<file path="src/rtl/countdown_ctrl.sv">
// Control stage for the BCD countdown digit chain: keypad entry, chain load, count tick, run/pause/done sequencing.
// Optional alarm output and auto-return from DONE are built when TIMER_ALARM_EN is defined.
module countdown_ctrl #(
  parameter int NDIGITS      = 4,
  parameter int TICK_DIV     = 100,
  parameter int ALARM_CYCLES = 50
) (
  input  logic                   clock,
  input  logic                   clrn,
  input  logic                   key_valid,
  input  logic [3:0]             key_digit,
  input  logic                   start,
  input  logic                   stop,
  input  logic                   clear,
  input  logic                   zero_all,
  output logic [4*NDIGITS-1:0]   load_data,
  output logic                   loadn,
  output logic                   enable,
  output logic                   running,
  output logic                   paused,
  output logic                   done
`ifdef TIMER_ALARM_EN
  ,
  output logic                   alarm
`endif
);

  localparam int EW = 4 * NDIGITS;
  localparam int PW = $clog2(TICK_DIV);

  localparam logic [2:0] IDLE  = 3'd0;
  localparam logic [2:0] LOAD  = 3'd1;
  localparam logic [2:0] RUN   = 3'd2;
  localparam logic [2:0] PAUSE = 3'd3;
  localparam logic [2:0] DONE  = 3'd4;

  if (NDIGITS < 1 || TICK_DIV < 2 || ALARM_CYCLES < 1) begin : g_param_check
    $error("countdown_ctrl: NDIGITS>=1, TICK_DIV>=2, ALARM_CYCLES>=1 required");
  end

  logic [2:0]    state, state_n;
  logic [EW-1:0] entry, entry_n;
  logic [PW-1:0] presc, presc_n, presc_inc;
  logic          loadn_n;

`ifdef TIMER_ALARM_EN
  localparam int AW = (ALARM_CYCLES > 1) ? $clog2(ALARM_CYCLES) : 1;
  logic [AW-1:0] alarm_left, alarm_left_n;
`endif

  assign presc_inc = (presc == PW'(TICK_DIV - 1)) ? '0 : presc + 1'b1;

  always_comb begin
    state_n = state;
    entry_n = entry;
    presc_n = presc;
`ifdef TIMER_ALARM_EN
    alarm_left_n = alarm_left;
`endif
    if (clear) begin
      state_n = IDLE;
      entry_n = '0;
    end else begin
      case (state)
        IDLE: begin
          // stop outranks start and key entry even though it has no effect here
          if (stop) begin
            state_n = IDLE;
          end else if (start) begin
            if (entry != '0) state_n = LOAD;
          end else if (key_valid && key_digit <= 4'd9) begin
            entry_n = (entry << 4) | EW'(key_digit);
          end
        end
        LOAD: begin
          state_n = RUN;
          presc_n = '0;
        end
        RUN: begin
          if (zero_all) begin
            state_n = DONE;
`ifdef TIMER_ALARM_EN
            alarm_left_n = AW'(ALARM_CYCLES - 1);
`endif
          end else begin
            // the cycle that sees stop still counts, so the count resumes after it
            presc_n = presc_inc;
            if (stop) state_n = PAUSE;
          end
        end
        PAUSE: begin
          if (stop)       state_n = IDLE;
          else if (start) state_n = RUN;
        end
        DONE: begin
          if (start || stop) begin
            state_n = IDLE;
`ifdef TIMER_ALARM_EN
          end else if (alarm_left == '0) begin
            state_n = IDLE;
          end else begin
            alarm_left_n = alarm_left - 1'b1;
`endif
          end
        end
        default: state_n = IDLE;
      endcase
    end
  end

  assign loadn_n = !(clear || state_n == LOAD);

  // outputs are registered copies of what the next state implies
  always_ff @(posedge clock or negedge clrn) begin
    if (!clrn) begin
      state     <= IDLE;
      entry     <= '0;
      presc     <= '0;
      load_data <= '0;
      loadn     <= 1'b1;
      enable    <= 1'b0;
      running   <= 1'b0;
      paused    <= 1'b0;
      done      <= 1'b0;
    end else begin
      state   <= state_n;
      entry   <= entry_n;
      presc   <= presc_n;
      loadn   <= loadn_n;
      if (!loadn_n) load_data <= entry_n;
      enable  <= (state_n == RUN) && (presc_n == PW'(TICK_DIV - 1));
      running <= (state_n == RUN);
      paused  <= (state_n == PAUSE);
      done    <= (state_n == DONE);
    end
  end

`ifdef TIMER_ALARM_EN
  always_ff @(posedge clock or negedge clrn) begin
    if (!clrn) begin
      alarm_left <= '0;
      alarm      <= 1'b0;
    end else begin
      alarm_left <= alarm_left_n;
      alarm      <= (state_n == DONE);
    end
  end
`endif

endmodule

</file>
<file path="config.mk">
export PLATFORM = ihp-sg13g2
export DESIGN_NAME = countdown_ctrl
export DESIGN_NICKNAME = d
export VERILOG_FILES = /design/src/rtl/countdown_ctrl.sv
export SDC_FILE = /design/constraint.sdc
export NUM_CORES = 1
export LEC_CHECK = 0
export BUFFER_PORTS_ARGS = -buffer_cell sg13g2_buf_2
export CAP_MARGIN = 20
export CORE_MARGIN = 20
export CORE_UTILIZATION = 55
export DETAILED_ROUTE_END_ITERATION = 12
export GPL_TIMING_DRIVEN = 0
export PLACE_DENSITY = 0.8
export SLEW_MARGIN = 40
export SYNTH_ARGS = -nofsm -noshare
export SYNTH_HDL_FRONTEND = slang
export SYNTH_SLANG_ARGS = --single-unit
export TNS_END_PERCENT = 10
</file>
<file path="constraint.sdc">
create_clock -name clock -period 2 [get_ports clock]
set_input_delay 0.1 -clock clock [delete_from_list [all_inputs] [get_ports clock]]
set_output_delay 0.1 -clock clock [all_outputs]
set_load 0.02 [all_outputs]
</file>
==> impl_metrics.json, run 1 <==
{
  "antenna_left": 0,
  "ys_warn_count": 1,
  "areaGrowthSynthToFinish_pct": 13.0,
  "avgRoutedWirePerCell_um": 26.1,
  "totalWireLength_um": 7790,
  "die_x_um": 127,
  "clock-sinks": 46,
  "io_pins": 32,
  "syn-num-nets": 251,
  "hp-start": "clear",
  "post-route-min-period_ns": 1.84,
  "ys_top_cells_by_count": "dfrbpq_1, nand2_1, nor2b_1",
  "peakVddDrop_uv": 2450,
  "clkLatencyLatePin_ns": 0.23,
  "cts_buffers": 9,
  "p_leak_nw": 178,
  "grt_remaining_overflow": 0,
  "worstSetupEndpointType": "flip-flop",
  "setup_ws_ns": 0.157,
  "max_stage_delay_ns": 0.23,
  "synthCells": 240,
  "grt_max_degree": 9,
  "rsz0062_at_grt": "no",
  "cts_root_buffer": "buf_4",
  "drt-pass1-iter-count": 4,
  "startpoint": "state[0]",
  "synth.most_common_cell": "dfrbpq_1",
  "relSlewSlack": 0.880,
  "crit_family": "buffers and inverters",
  "num_tap_cells": 0,
  "route.detailed.drc": 0,
  "num_antenna_cells": 0,
  "cts_setup_buffers": 0,
  "grt_pass1_vias": 2027,
  "antenna_found_initial": 0,
  "critPathLaunchType": "flip-flop",
  "fin_crit_sh": 0.922,
  "cp_max_fo": 8,
  "yosys-top-cells-area": "dfrbpq_1, nand2_1, mux2_1, nor2b_1, a21oi_1",
  "hp-class": "input pin to flip-flop",
  "postLayoutCellArea_um2": 4740,
  "start_util": 0.581,
  "setup_viol": 0,
  "cts_tree": "built",
  "fp-row-count": 22,
  "worst_pin_slew_ns": 0.300,
  "htreeDepth": 3,
  "metal3_length_um": 3610,
  "synthFlopType": "dfrbpq_1",
  "status": "finished clean",
  "drtIter0Drc": 75,
  "clock_path_buffers": 2,
  "seq_area_frac_synth": 0.537,
  "wl_metal2_um": 4000,
  "finalPower_mw": 1.82,
  "critPathBufInv": 5,
  "final_hold_viol_count": 0,
  "synth_area_um2": 4200,
  "coreArea_um2": 7220,
  "ys_seq_elements": 46,
  "maxSlewViolCount": 0,
  "setup_tns_ns": 0,
  "clk_pin_slew_worst_paths_ns": 0.05,
  "drv_fanout": 0,
  "vias": 1928,
  "fmax_ghz": 0.543,
  "crit_path_frequent_cell": "buf_1",
  "crit_arrival_ns": 1.96,
  "placed_cells": 288,
  "placed_cell_area_um2": 4600,
  "fin_skew_ns": 0.00681,
  "synth_top_area_frac": 0.537,
  "worstPathRequired_ns": 2.11,
  "place_congestion": 0.503,
  "maxCapViolCount": 0,
  "hold_buffers": 0,
  "power_per_cell_area_nw_per_um2": 383,
  "layout.nets": 310,
  "fin_cells": 299,
  "syn_avg_cell_area_um2": 17.5,
  "cts-resized-gates": 0,
  "via_per_inst": 6.45,
  "grt_pass1_wl_um": 12600,
  "numPortBuffers": 30,
  "critical_path_class": "flip-flop to flip-flop",
  "die_h_um": 127,
  "synth_top_cell_by_area": "dfrbpq_1",
  "place_ws_ns": 0.202,
  "dieArea_um2": 16200,
  "worst_hold_slack_ns": 0.0146,
  "crit_chain": "buf_8 -> buf_1 -> a22oi_1 -> nand2b_1 -> a221oi_1 -> buf_4 -> buf_16 -> buf_1 -> mux2_1",
  "drive_above_1_share": 0.171,
  "grt_usage": 0.0707,
  "cp_slowest_cell": "dfrbpq_1",
  "dp_hpwl_um": 5790,
  "synth_cell_type_count": 28,
  "r2r-start": "state[0]",
  "num-fill-cells": 366,
  "wl_metal4_um": 179,
  "utilization": 0.656
}
## logic make-up (layout without fill, tap and decap cells)
family	count (synthesis)	count (layout)	synth area share
AO/OA/AOI/OAI	35	35	0.0851
AND/OR/NAND/NOR	118	118	0.248
multiplexers	16	16	0.0692
flip-flops	46	46	0.537
buffers and inverters	25	84	0.0605
## final cells by class
type / count / area, µm² / area share
Timing Repair Buffer: 48 / 403 / 0.0850
Multi-Input combinational cell: 169 / 1690 / 0.356
Inverter: 11 / 59.9 / 0.0126
Buffer: 14 / 194 / 0.0409
Clock inverter: 2 / 10.9 / 0.00230
Sequential cell: 46 / 2250 / 0.475
Clock buffer: 9 / 131 / 0.0276
## flip-flops by register name (all words and copies together), names as in the netlist
| signal | flops |
|---|---|
| loadn | 1 |
| enable | 1 |
| entry | 16 |
| paused | 1 |
| running | 1 |
| load_data | 16 |
| state | 2 |
| presc | 7 |
| done | 1 |
## per-layer routing
metal   vias up  global-route usage  share of wire
Metal4        2             0.00147          0.023
Metal3       36               0.115           0.46
Metal2      907               0.174           0.51
Metal1      983                   -              -
Metal5        -                   0        0.00051
## power by group
| group | switching [mW] | internal, mW |
|---|---|---|
| registers | 0.0294 | 1.28 |
| clock network | 0.203 | 0.168 |
| logic | 0.0786 | 0.0525 |
## worst paths after layout
check,end,slack (ns),depth (start not counted)
min in group asynchronous,presc[4],0.24,2
max reg2reg,load_data[6],0.16,9
max,load_data[6],0.16,9
min,entry[15],0.01,2
min reg2reg,entry[14],0.34,2
max in group asynchronous,load_data[0],1.19,4
## placed cells by master, fill, tap and decap left out, types with 9 or more instances in the layout
cell      netlist  layout
a21oi_1        17      17
buf_1           5      23
buf_2           4      34
buf_4           2      11
dfrbpq_1       46      46
inv_1          11      13
mux2_1         16      16
nand2_1        42      42
nand4_1        10      10
nor2_1         13      13
nor2b_1        20      20
nor4_1          9       9
Note: power is estimated with default switching activity, not from simulation.
==> run 2, diff against run 1 <==
ABC_AREA = 1   (was unset)
==> impl_metrics.json, run 2 <==
{
  "status": "finished clean",
  "coreArea_um2": 6710,
  "critPathBufInv": 3,
  "synth.area.mux_share": 0,
  "grt_usage": 0.0637,
  "cts_tree": "built",
  "clock_path_buffers": 2,
  "grt_pass1_wl_um": 11100,
  "clk_pin_slew_worst_paths_ns": 0.04,
  "startpoint": "done",
  "synthXorXnorAreaFrac": 0.00368,
  "areaGrowthSynthToFinish_pct": 13.7,
  "dieArea_um2": 15600,
  "fp-row-count": 21,
  "synthCells": 260,
  "cp_max_fo": 8,
  "final_hold_viol_count": 0,
  "antenna_left": 0,
  "layout.nets": 329,
  "synthFlopType": "dfrbpq_1",
  "dp_hpwl_um": 5410,
  "ys_warn_count": 1,
  "power_per_cell_area_nw_per_um2": 420,
  "grt_max_degree": 9,
  "synth.most_common_cell": "nand2_1",
  "crit_path_end": "load_data[13]",
  "fin_skew_ns": 0.00356,
  "cts-resized-gates": 0,
  "synth_top_area_frac": 0.571,
  "critical_path_class": "flip-flop to flip-flop",
  "r2r-start": "done",
  "postLayoutCellArea_um2": 4490,
  "antenna_found_initial": 0,
  "setup_tns_ns": 0,
  "htreeDepth": 3,
  "cts_buffers": 9,
  "crit_arrival_ns": 1.50,
  "reg2reg_depth": 10,
  "ys_seq_elements": 46,
  "die_x_um": 125,
  "fin_crit_sh": 0.709,
  "die_h_um": 125,
  "peakVddDrop_uv": 8440,
  "top_regs": "entry x16, load_data x16, presc x7",
  "maxSlewViolCount": 0,
  "num-fill-cells": 335,
  "start_util": 0.588,
  "r2r-end": "load_data[13]",
  "synth-compound-area-share": 0.123,
  "worstPathRequired_ns": 2.09,
  "worstSetupEndpointType": "flip-flop",
  "reg2reg_slack_ns": 0.58,
  "cts_setup_buffers": 0,
  "cts_root_buffer": "buf_4",
  "place_congestion": 0.502,
  "syn_avg_cell_area_um2": 15.2,
  "ys_top_cells_by_count": "nand2_1, dfrbpq_1, inv_1",
  "synth_cell_type_count": 23,
  "final_common_cell": "nand2_1",
  "utilization": 0.669,
  "drive_above_1_share": 0.176,
  "drt-pass1-iter-count": 4,
  "synthSimpleGateAreaFrac": 0.221,
  "maxCapViolCount": 0,
  "via_per_inst": 5.77,
  "crit_chain": "nand2b_1 -> a21oi_1 -> nand2_2 -> buf_1 -> buf_4 -> buf_1 -> o21ai_1 -> a21oi_1 -> nand2_1 -> o21ai_1",
  "max_stage_delay_ns": 0.26,
  "hold_buffers": 0,
  "hp-class": "input pin to flip-flop",
  "setup_viol": 0,
  "num_tap_cells": 0,
  "vias": 1834,
  "rsz0062_at_grt": "no",
  "p_leak_nw": 161,
  "synth_top_cell_by_area": "dfrbpq_1",
  "syn-num-nets": 271,
  "synth_area_um2": 3950,
  "post-route-min-period_ns": 1.42,
  "route.detailed.drc": 0,
  "io_pins": 32,
  "seq_area_frac_synth": 0.571,
  "crit_family": "buffers and inverters",
  "relSlewSlack": 0.891,
  "grt_remaining_overflow": 0,
  "numPortBuffers": 31,
  "drtIter0Drc": 93,
  "worst_hold_slack_ns": 0.0793,
  "clkLatencyLatePin_ns": 0.23,
  "final_cell_mix": "nand2_1, inv_1, dfrbpq_1, buf_2, o21ai_1",
  "cp_slowest_cell": "dfrbpq_1",
  "totalWireLength_um": 6940,
  "num_antenna_cells": 0,
  "worst_pin_slew_ns": 0.274,
  "synth_comb_area_leader": "simple AND/OR/NAND/NOR gates",
  "placed_cell_area_um2": 4340,
  "yosys-top-cells-area": "dfrbpq_1, nand2_1, o21ai_1, inv_1, a21oi_1",
  "drv_fanout": 0,
  "cp.depth": 10,
  "avgRoutedWirePerCell_um": 21.8,
  "grt_pass1_vias": 1901,
  "clock-sinks": 46,
  "critPathLaunchType": "flip-flop",
  "fmax_ghz": 0.706
}
run 2: metal layers:
metal | track usage | vias up | wire, µm
Metal1 | - | 967 | -
Metal2 | 0.156 | 830 | 3500
Metal3 | 0.105 | 37 | 3270
Metal4 | 0 | 0 | 166
Metal5 | 0 | - | 0
run 2: cells by family (layout without fill, tap and decap cells):
kind of cell | count (synthesis) | after routing
AOI/OAI and AO/OA | 53 | 53
and+or+nand+nor | 107 | 107
buffers and inverters | 53 | 111
xor gates and xnor gates | 1 | 1
DFF | 46 | 46
run 2: through the flow:
stage	instances	worst slack, ns	power, mW
6_report	318	0.583	1.88
2_1_floorplan	260	0.951	1.46
3_3_place_gp	291	0.806	1.53
3_5_place_dp	307	0.615	1.54
4_1_cts	318	0.569	1.89
5_1_grt	318	0.446	1.95
run 2: worst min path at each step:
stage | startpoint | to | slack, ns | cells after the start
after floorplan | clrn | done | 0.20 | 0
after global placement | load_data[4] | load_data[4] | 0.29 | 2
after detailed placement | load_data[15] | load_data[15] | 0.28 | 2
after CTS | key_digit[1] | entry[1] | 0.07 | 3
after global routing | zero_all | done | 0.07 | 3
final | zero_all | done | 0.08 | 3
run 2: power by group:
part / internal, mW / switching (mW) / total, mW
combinational: 0.0635 / 0.115 / 0.179
clock: 0.168 / 0.192 / 0.360
sequential: 1.32 / 0.0282 / 1.35
total: 1.55 / 0.335 / 1.88
run 2: cell type report:
class	count	area, µm²	share of cell area
Multi-Input combinational cell	161	1370	0.305
Buffer	7	65.3	0.0146
Clock buffer	9	131	0.0291
Timing Repair Buffer	47	397	0.0886
Sequential cell	46	2250	0.502
Inverter	46	258	0.0574
Clock inverter	2	10.9	0.00243
run 2: tightest hold or removal path, stage by stage:
cell and delay [ns]:
buf_2 0.08, inv_4 0.04, o21ai_1 0.06
